## src/rtl/fetch_pkg.sv

```systemverilog
// Shared types and constants for the instruction fetch front end.
// Optional feature macro: FETCH_PERF_CNT_EN (performance counters in fetch_unit).
package fetch_pkg;

    typedef enum logic [1:0] {
        REQ     = 2'd0,
        STALL   = 2'd1,
        DISCARD = 2'd2
    } fetch_state_t;

    localparam logic [31:0] RESET_PC_DEFAULT = 32'h1eceb000;
    localparam logic [3:0]  RMASK_WORD       = 4'b1111;

    // Fetch addresses are always whole instruction words.
    function automatic logic [31:0] word_align(input logic [31:0] addr);
        return {addr[31:2], 2'b00};
    endfunction

endpackage

```

## src/rtl/fetch_perf_cnt.sv

```systemverilog
// Saturating event counter bank for the fetch unit.
// Only instantiated when FETCH_PERF_CNT_EN is defined.
module fetch_perf_cnt (
    input  logic        clk,
    input  logic        rst,
    input  logic        inc_fetched,
    input  logic        inc_stall,
    input  logic        inc_discard,
    output logic [31:0] perf_fetched,
    output logic [31:0] perf_stall,
    output logic [31:0] perf_discard
);

    // Counters stick at all-ones instead of wrapping back to zero.
    function automatic logic [31:0] sat_inc(input logic [31:0] val, input logic inc);
        if (inc && (val != 32'hFFFF_FFFF)) begin
            return val + 32'd1;
        end
        return val;
    endfunction

    // Count pushed instructions, stall cycles and dropped responses.
    always_ff @(posedge clk or posedge rst) begin
        if (rst) begin
            perf_fetched <= '0;
            perf_stall   <= '0;
            perf_discard <= '0;
        end else begin
            perf_fetched <= sat_inc(perf_fetched, inc_fetched);
            perf_stall   <= sat_inc(perf_stall, inc_stall);
            perf_discard <= sat_inc(perf_discard, inc_discard);
        end
    end

endmodule

```

## src/rtl/fetch_unit.sv

```systemverilog
// Front-end fetch stage: walks the PC, issues one word read at a time to the
// I-cache, pushes returned instructions into instruction_q, and handles queue
// back-pressure and redirects (dropping responses that were already in flight).
// Optional feature macro: FETCH_PERF_CNT_EN adds perf_fetched/perf_stall/perf_discard.
module fetch_unit
    import fetch_pkg::*;
#(
    parameter logic [31:0] RESET_PC = RESET_PC_DEFAULT,
    parameter logic [31:0] PC_STEP  = 32'd4
) (
    input  logic        clk,
    input  logic        rst,
    output logic [31:0] ufp_addr,
    output logic [3:0]  ufp_rmask,
    input  logic [31:0] ufp_rdata,
    input  logic        ufp_resp,
    input  logic        iq_full,
    output logic        iq_push,
    output logic [31:0] iq_inst,
    output logic [31:0] iq_pc,
    output logic        iq_flush,
    input  logic        redirect_valid,
    input  logic [31:0] redirect_pc
`ifdef FETCH_PERF_CNT_EN
    ,
    output logic [31:0] perf_fetched,
    output logic [31:0] perf_stall,
    output logic [31:0] perf_discard
`endif
);

    fetch_state_t state_q, state_n;
    logic [31:0]  pc_q, pc_n;
    logic [31:0]  stale_q, stale_n;
    logic [31:0]  hold_q, hold_n;
    logic [3:0]   rmask_q, rmask_n;

    // While discarding, the cache still sees the address it was originally asked for.
    assign ufp_addr  = (state_q == DISCARD) ? stale_q : pc_q;
    assign ufp_rmask = rmask_q;

    // State, PC, stale-address, hold and request-mask registers.
    always_ff @(posedge clk or posedge rst) begin
        if (rst) begin
            state_q <= REQ;
            pc_q    <= RESET_PC;
            stale_q <= RESET_PC;
            hold_q  <= '0;
            rmask_q <= '0;
        end else begin
            state_q <= state_n;
            pc_q    <= pc_n;
            stale_q <= stale_n;
            hold_q  <= hold_n;
            rmask_q <= rmask_n;
        end
    end

    // Next-state and queue outputs; a redirect overrides every other event.
    always_comb begin
        state_n  = state_q;
        pc_n     = pc_q;
        stale_n  = stale_q;
        hold_n   = hold_q;
        iq_push  = 1'b0;
        iq_inst  = '0;
        iq_pc    = '0;
        iq_flush = 1'b0;

        if (redirect_valid) begin
            iq_flush = 1'b1;
            pc_n     = word_align(redirect_pc);
            unique case (state_q)
                REQ: begin
                    // Without a response the old request is still live and must be drained.
                    if (!ufp_resp) begin
                        state_n = DISCARD;
                        stale_n = pc_q;
                    end
                end
                STALL: begin
                    state_n = REQ;
                    hold_n  = '0;
                end
                DISCARD: state_n = DISCARD;
                default: state_n = REQ;
            endcase
        end else begin
            unique case (state_q)
                REQ: begin
                    if (ufp_resp && !iq_full) begin
                        iq_push = 1'b1;
                        iq_inst = ufp_rdata;
                        iq_pc   = pc_q;
                        pc_n    = pc_q + PC_STEP;
                    end else if (ufp_resp) begin
                        hold_n  = ufp_rdata;
                        state_n = STALL;
                    end
                end
                STALL: begin
                    if (!iq_full) begin
                        iq_push = 1'b1;
                        iq_inst = hold_q;
                        iq_pc   = pc_q;
                        pc_n    = pc_q + PC_STEP;
                        hold_n  = '0;
                        state_n = REQ;
                    end
                end
                DISCARD: begin
                    if (ufp_resp) begin
                        state_n = REQ;
                    end
                end
                default: state_n = REQ;
            endcase
        end

        // A request is presented in every state except STALL.
        rmask_n = (state_n == STALL) ? 4'b0000 : RMASK_WORD;
    end

`ifdef FETCH_PERF_CNT_EN
    logic resp_drop;
    assign resp_drop = ufp_resp &&
                       ((state_q == DISCARD) || ((state_q == REQ) && redirect_valid));

    fetch_perf_cnt u_perf (
        .clk          (clk),
        .rst          (rst),
        .inc_fetched  (iq_push),
        .inc_stall    (state_q == STALL),
        .inc_discard  (resp_drop),
        .perf_fetched (perf_fetched),
        .perf_stall   (perf_stall),
        .perf_discard (perf_discard)
    );
`endif

endmodule

```

## config.mk

```make
export PLATFORM = ihp-sg13g2
export DESIGN_NAME = fetch_unit
export DESIGN_NICKNAME = d
export VERILOG_FILES = /design/src/rtl/fetch_pkg.sv /design/src/rtl/fetch_perf_cnt.sv /design/src/rtl/fetch_unit.sv
export SDC_FILE = /design/constraint.sdc
export NUM_CORES = 1
export LEC_CHECK = 0
export BUFFER_PORTS_ARGS = -buffer_cell sg13g2_buf_2
export CORE_MARGIN = 25
export CORE_UTILIZATION = 45
export DETAILED_ROUTE_END_ITERATION = 7
export GPL_TIMING_DRIVEN = 1
export PLACE_DENSITY = 0.79
export SYNTH_ARGS = -nofsm -noshare
export SYNTH_HDL_FRONTEND = slang
export SYNTH_SLANG_ARGS = --single-unit
```

## constraint.sdc

```tcl
create_clock -name clk -period 2.93 [get_ports clk]
set_input_delay 0.586 -clock clk [delete_from_list [all_inputs] [get_ports clk]]
set_output_delay 0.586 -clock clk [all_outputs]
set_load 0.005 [all_outputs]
```

# --- Word-level counts from Yosys, hierarchy flattened ---
# Index checks and enable logic that the tools add are counted.
word_totals:
  output_inout_bits: 102
  input_bits: 69
  regBits: 102
  elab_cells: 56
op_classes:
  eq_ne: 8
  add_sub_neg: 1
  mux: 33
  n_reduce_logical: 8
  n_bitwise: 1
op_table:
  columns: ["operator", "n"]
  rows:
  - ["2-to-1 mux 32 bit", 15]
  - ["one-hot mux 32 bit (2 select lines)", 4]
  - ["adder 32 x 3 -> 32 bit, second input constant", 1]
  - ["2-to-1 mux 2 bit", 6]
  - ["!= test 3 bit, second input constant", 4]
  - ["one-hot mux 2 bit (3 select lines)", 1]
  - ["AND reduction 3 bit", 2]
  - ["AND reduction 5 bit", 1]
  - ["== test 2 x 1 -> 1 bit, second input constant", 2]
  - ["2-to-1 mux 1 bit", 4]
  - ["2-to-1 mux 4 bit", 1]
  - ["one-hot mux 2 bit (2 select lines)", 1]
  - ["nonzero test 3 bit", 1]
  - ["== test 2 bit, second input constant", 1]
  - ["zero test 2 bit", 1]
  - ["!= test 2 x 1 -> 1 bit, second input constant", 1]
  - ["one-hot mux 1 bit (2 select lines)", 1]
  - ["nonzero test 2 bit", 1]
  - ["logical AND 1 bit", 1]
  - ["zero test 1 bit", 1]
  - ["NOT 1 bit", 1]

# --- Depth between registers and ports, before layout ---
# Gate-level depths: netlist of the first run.
logic_depth:
  depth_word: 7
  ltp_mapped: 9
  depth_no_buf: 5

# --- Worst setup path after synthesis of the first run ---
# OpenSTA, ideal clock, no wires.
synth_timing:
  kind: "in2out"
  startpoint: "input port ufp_resp"
  endpoint: "output port iq_pc[11]"
  stages: 7
  required_ns: 2.344
  slack_ns: 1.091
  path_buffers: 3
  arrival_ns: 1.253
  path_cell_list: "or2_1 > buf_2 > nand3b_1 > buf_2 > inv_1 > buf_1 > and2_1"
synth_via:
  elab_chain_len: 4
synth_lines:
  columns: ["item", "line", "rtl"]
  rows:
  - ["from (decl)", "fetch_unit.sv:16", "input logic ufp_resp,"]
  - ["logical AND 1 bit", "fetch_unit.sv:91", "if (ufp_resp && !iq_full) begin"]
  - ["2-to-1 mux 32 bit", "fetch_unit.sv:91", null]
  - ["one-hot mux 32 bit (2 select lines)", "fetch_unit.sv:89", "unique case (state_q)"]
  - ["2-to-1 mux 32 bit", "fetch_unit.sv:70", "if (redirect_valid) begin"]
  - ["to (decl)", "fetch_unit.sv:20", "output logic [31:0] iq_pc,"]
# Every way passes these cells.

# --- Final worst setup path of the first run ---
layout_timing:
  startpoint: "register state_q[1]"
  endpoint: "output port ufp_addr[23]"
layout_via:
  elab_chain_len: 2
layout_lines:
  columns: ["item", "line", "rtl"]
  rows:
  - ["from (decl)", "fetch_unit.sv:32", "fetch_state_t state_q, state_n;"]
  - ["from (signal assigned)", "fetch_unit.sv:51", "state_q <= state_n;"]
  - ["== test 2 bit", "fetch_unit.sv:39", "assign ufp_addr = (state_q == DISCARD) ? stale_q : pc_q;"]
  - ["2-to-1 mux 32 bit", "fetch_unit.sv:39", null]
  - ["to (decl)", "fetch_unit.sv:13", "output logic [31:0] ufp_addr,"]
# Every way passes these cells.

==> results of run 1 <==
==> routing by layer <==
metal | up-vias | GRT usage | routed length, um
Metal1 | 2520 | - | -
Metal2 | 2131 | 0.1707 | 10830
Metal3 | 72 | 0.1311 | 10930
Metal4 | 0 | 0 | 313
Metal5 | - | 0 | 0
==> cell type report <==
| type | instances | area share |
|---|---|---|
| Clock buffer | 17 | 0.06255 |
| Clock inverter | 1 | 0.0004543 |
| Inverter | 77 | 0.03498 |
| Multi-Input combinational cell | 381 | 0.3421 |
| Sequential cell | 95 | 0.3885 |
| Tie cell | 4 | 0.002423 |
| Timing Repair Buffer | 238 | 0.1690 |
==> power by group through the flow <==
stage	Sequential [mW]	Combinational [mW]	Clock, mW
after floorplan	2.17	0.350	0
after global placement	2.21	0.511	0
after detailed placement	2.21	0.524	0
after CTS	2.20	0.526	1.23
after global routing	2.22	0.577	1.27
final	2.20	0.518	1.21
==> through the flow <==
step | hold slack (ns) | utilization
after detailed placement | 0.2758 | 0.5321
after global routing | 0.2964 | 0.5679
final | 0.2824 | 0.5679
after CTS | 0.2839 | 0.5679
after floorplan | 0.2626 | -
after global placement | 0.2713 | 0.5321
==> worst reg2reg max path, delay by kind of cell (launching register included) <==
family	cells	stage delay, ns
buffers and inverters	2	0.35
AND/OR/NAND/NOR	5	1.03
flip-flops	1	0.25
==> cell families after synthesis <==
family | count (synthesis)
other | 1
muxes | 43
and+or+nand+nor | 197
buffers and inverters | 144
AOI/OAI and AO/OA | 121
xor gates and xnor gates | 20
DFF | 95
==> how the worst max path moves through the flow <==
| stage | start | endpoint | slack (ns) | depth (start not counted) |
|---|---|---|---|---|
| finish | state_q[1] | ufp_addr[23] | 0.55 | 7 |
| global route | state_q[1] | ufp_addr[23] | 0.33 | 7 |
| CTS | state_q[1] | ufp_addr[23] | 0.51 | 7 |
| detailed placement | iq_full | iq_pc[29] | 0.70 | 7 |
| global placement | iq_full | iq_pc[29] | 0.71 | 7 |
| floorplan | rst | hold_q[0] | 0.50 | 1 |
==> cell usage in the layout, fill, tap and decap left out, types with 13 or more instances in the layout <==
cell type,count
a21oi_1,15
a22oi_1,36
and2_1,18
buf_1,74
buf_16,16
buf_2,164
dfrbpq_1,95
inv_1,78
mux2_1,43
nand2_1,30
nand2b_1,13
nand3_1,41
nor2_1,23
nor2b_1,20
o21ai_1,69
xnor2_1,15
==> sequential cells by signal, summed over array words and instances (netlist names) <==
name / count
hold_q: 32
ufp_rmask: 1
pc_q: 30
state_q: 2
stale_q: 30
==> impl_metrics.tcl, run 1 <==
set metrics [dict create \
    postRouteAntennaNets 0 \
    wl_per_cell_um 27.15 \
    io_buffer_count 164 \
    clock_skew_ns 0.005798 \
    clock_power_share 0.308 \
    hp-class "register to register" \
    dp.cells 795 \
    dr.pass1.iters 4 \
    p_comb_frac 0.132 \
    root_buffer "buf_8" \
    final_cells 813 \
    post-dp-hpwl_um 17550 \
    critPathMaxFanout 8 \
    grt_use_total 0.07452 \
    die_w_um 197.4 \
    path_delay_family "buffers and inverters" \
    reg2reg_depth 7 \
    fin_tns_setup_ns 0 \
    period_needed_ns 2.383 \
    core-area_um2 21100 \
    rsz0062_at_grt "false" \
    die_y_um 197.4 \
    ys_warn_count 1 \
    synth_top_cell_by_area "dfrbpq_1" \
    path_cells "inv_1, nor2_1, buf_1, buf_1, nor2b_1, a21oi_1, buf_2" \
    hold_viol 0 \
    initial_core_util 0.4633 \
    antenna_found_initial 0 \
    violations "max-fanout violations" \
    rows 38 \
    grt-ovfl-total 0 \
    taps 0 \
    end_kind "primary output" \
    crit_arrival_ns 1.80 \
    grt_pass1_wl_um 33140 \
    cpMostUsedCell "buf_1" \
    synthMuxAreaShare 0.07983 \
    pre_cts_ws_ns 0.6973 \
    vias 4723 \
    cts_hold_buf 0 \
    dpl_cell_area_um2 11230 \
    regToRegSetupSlack_ns 1.17 \
    cp_data_required_time_ns 2.34 \
    drive_gt1_frac 0.2300 \
    drv_fanout 1 \
    total_power_mw 3.919 \
    synth.area.top_cells "dfrbpq_1 48%, mux2_1 8.0%, o21ai_1 6.4%" \
    drv_cap 0 \
    synthFlopType "dfrbpq_1" \
    rr_startpoint "state_q[1]" \
    yosys-top-cells-count "95 x dfrbpq_1, 77 x inv_1, 69 x o21ai_1" \
    yosys.area_share.simple 0.1905 \
    num-fill-cells 1136 \
    post_cts_resize_count 0 \
    die_area_um2 38960 \
    cts_buffers 17 \
    holdPathEnd "stale_q[30]" \
    ff_latch_area_um2 4654 \
    clk_pin_slew_worst_paths_ns 0.03 \
    slowest_delay_ns 0.44 \
    fmax_mhz 419.6 \
    swShare 0.1891 \
    avgViaCountPerCell 5.809 \
    grt_pass1_vias 4866 \
    pwr-share-seq 0.560 \
    remaining_drc_errors 0 \
    ys_seq_area_frac 0.4762 \
    min_path_cells 2 \
    worst_setup_path_start_kind "register" \
    status "finished, violations left" \
    power.leakage_nw 651.7 \
    internal_power_mw 3.177 \
    clockBufferDepth 2 \
    clk_latency_ns 0.30 \
    n_antenna_cell 0 \
    yosys.area_share.xor_xnor 0.02971 \
    crit_type "register to primary output" \
    cts-htree-levels 4 \
    setup_ws_ns 0.5466 \
    grt_max_degree 17 \
    setup_viol 0 \
    wirelength_um 22080 \
    r2r_end "pc_q[27]" \
    yosysMostFrequentCell "dfrbpq_1" \
    drv_slew 0 \
    holdCritStartpoint "stale_q[30]" \
    num_io_pins 171 \
    cp_slowest_cell "nor2_1" \
    synth_top_area_frac 0.4762 \
    syn_to_final_growth_pct 22.57 \
    ir_drop_v 0.005429 \
    postCtsSetupRepairBufs 0 \
    switching_power_mw 0.7413 \
    fin_nets 883 \
    synth_area_um2 9774 \
    min_period_over_period 0.8135 \
    gp_congestion 0.5814 \
    syn_inst 621 \
    tightest_slew_ns 0.5549 \
    power.density_nw_per_um2 327.1 \
    synth-compound-area-share 0.1192 \
    fin_area_um2 11980 \
    cp_num_buf_inv 4 \
    ys_ff_latch 95 \
    drt-initial-drc-count 237 \
    synth_comb_area_leader "simple AND/OR/NAND/NOR gates" \
    multiInputGateArea_um2 4099 \
    relSlewSlack 0.7787 \
    avgSynthCellArea_um2 15.74 \
    ys_types 31 \
    cts_tree "built" \
    clock_sinks 95 \
]
(Power assumes the default switching activity.)
==> inputs of run 2 (changes only) <==
==> constraint.sdc (replaced) <==
create_clock -name clk -period 2.2 [get_ports clk]
set_input_delay 0.44 -clock clk [delete_from_list [all_inputs] [get_ports clk]]
set_output_delay 0.44 -clock clk [all_outputs]
set_load 0.005 [all_outputs]
==> run 2 against run 1 <==
The flow still finishes with violations (max-fanout violations). Critical path depth down 1. Die area is the same. Hold slack better by 0.0035 ns. Clock skew down 0.0021 ns. First-iteration DRC count rose by 12%. Combinational power is 37% higher. Register-to-register slack lost 0.45 ns. Non-clock buffer count rose by 6. Largest power group unchanged.
==> impl_metrics.tcl, run 2 (same netlist as run 1, synthesis figures left out) <==
set metrics [dict create \
    status "finished, violations left" \
    violations "max-fanout violations" \
    clockBufferDepth 2 \
    cp_slowest_cell "nor4_2" \
    rows 38 \
    largest_reg_flops 32 \
    die_area_um2 38960 \
    cts-htree-levels 4 \
    antenna_found_initial 0 \
    vias 4689 \
    fin_tns_setup_ns 0 \
    fmax_mhz 520.8 \
    post-dp-hpwl_um 17900 \
    avgViaCountPerCell 5.725 \
    drv_slew 0 \
    rsz0062_at_grt "false" \
    clk_pin_slew_worst_paths_ns 0.03 \
    path_cells "nand2b_1, nor4_2, buf_1, a22oi_1, inv_1, buf_2" \
    min_period_over_period 0.8728 \
    final_cell_mix "167 x buf_2, 95 x dfrbpq_1, 77 x inv_1, 74 x buf_1, 69 x o21ai_1" \
    top_regs "hold_q x32, pc_q x30, stale_q x30" \
    crit_type "register to primary output" \
    switching_power_mw 0.9830 \
    cts_tree "built" \
    remaining_drc_errors 0 \
    gp_congestion 0.5811 \
    drv_cap 0 \
    grt_pass1_wl_um 33290 \
    regMostFlops "hold_q" \
    wirelength_um 22180 \
    die_y_um 197.4 \
    hold_slack_ns 0.2858 \
    fin_nets 889 \
    io_buffer_count 164 \
    num_io_pins 171 \
    wl_per_cell_um 27.08 \
    grt-ovfl-total 0 \
    swShare 0.1880 \
    internal_power_mw 4.245 \
    wl_metal3_um 10990 \
    path_delay_family "simple AND/OR/NAND/NOR gates" \
    root_buffer "buf_8" \
    drt-initial-drc-count 266 \
    clock_power_share 0.304 \
    power.density_nw_per_um2 432.7 \
    cp_num_buf_inv 3 \
    cp_data_required_time_ns 1.76 \
    end_kind "primary output" \
    pwr-share-seq 0.560 \
    hp-class "register to register" \
    relSlewSlack 0.8484 \
    slowest_delay_ns 0.32 \
    clock_skew_ns 0.003656 \
    cts_buffers 17 \
    crit_arrival_ns 1.48 \
    syn_to_final_growth_pct 23.63 \
    clk_latency_ns 0.29 \
    metal2Wirelength_um 10800 \
    ir_drop_v 0.005490 \
    dr_wl_metal4_um 388 \
    postRouteAntennaNets 0 \
    drv_fanout 1 \
    final_core_util 0.5728 \
    grt_max_degree 17 \
    tightest_slew_ns 0.3802 \
    dr.pass1.iters 4 \
    n_antenna_cell 0 \
    grt_pass1_vias 4892 \
    drive_gt1_frac 0.2381 \
    worst_setup_path_start_kind "register" \
    p_comb_frac 0.136 \
    die_w_um 197.4 \
    hold_viol 0 \
    layout_commonest_cell "buf_2" \
    clock_sinks 95 \
    initial_core_util 0.4633 \
    setup_viol 0 \
    power.leakage_nw 646.6 \
    critPathMaxFanout 8 \
    taps 0 \
    regToRegSetupSlack_ns 0.72 \
    grt_use_total 0.07500 \
    core-area_um2 21100 \
    period_needed_ns 1.920 \
]
==> run 2: cell count changes in the layout (fill, tap and decap cells not counted) <==
cell | before | now
buf_2 | 164 | 167
nor2_2 | 1 | 2
nor2_1 | 23 | 22
inv_1 | 78 | 77
buf_8 | 1 | 4
inv_2 | 0 | 1
==> run 2: metal layers <==
| metal | part of all wire | global-route usage | vias up |
|---|---|---|---|
| Metal4 | 0.017 | 0 | 0 |
| Metal3 | 0.50 | 0.1333 | 79 |
| Metal5 | 0 | 0 | - |
| Metal1 | - | - | 2532 |
| Metal2 | 0.49 | 0.1701 | 2078 |
==> run 2: power by group through the flow <==
stage                     Sequential (mW)  Clock (mW)  Combinational (mW)
after floorplan                      2.88           0               0.466
after global placement               2.94           0               0.698
after detailed placement             2.95           0               0.714
after CTS                            2.93        1.62               0.718
after global routing                 2.96        1.67               0.786
final                                2.93        1.59               0.710
==> run 2: final cells by class <==
type,instances,area (um^2)
Sequential cell,95,4654
Tie cell,4,29.03
Multi-Input combinational cell,381,4102
Clock buffer,17,749.3
Inverter,77,420.9
Fill cell,1132,9014
Clock inverter,1,5.443
Timing Repair Buffer,244,2123
==> run 2: worst min-delay path, stage by stage, from the launching register on <==
cell      delay [ns]
dfrbpq_1        0.18
nand2_1         0.04
o21ai_1         0.04
==> run 2: worst paths after layout <==
| path | depth (start not counted) | startpoint | end |
|---|---|---|---|
| setup / recovery | 6 | state_q[0] | iq_inst[1] |
| hold / removal | 2 | stale_q[14] | stale_q[14] |
| setup reg to reg | 6 | pc_q[11] | pc_q[27] |
| hold reg to reg | 2 | stale_q[14] | stale_q[14] |
| max in group asynchronous | 4 | rst | stale_q[29] |
| min in group asynchronous | 2 | rst | stale_q[3] |
==> run 2: what timing repair did <==
item,4_1_cts,5_1_grt
resized for setup,0,1
hold buffers,0,0
setup buffers,0,0
endpoints found under the setup margin,0,7
==> run 2: metrics by stage <==
step	worst slack, ns	area (um^2)	cells	power (mW)
2_1_floorplan	0.6531	9798	624	3.345
3_3_place_gp	0.3392	11330	801	3.638
3_5_place_dp	0.3357	11330	801	3.660
4_1_cts	0.06793	12080	819	5.268
5_1_grt	0.1382	12080	819	5.421
6_report	0.2798	12080	819	5.228
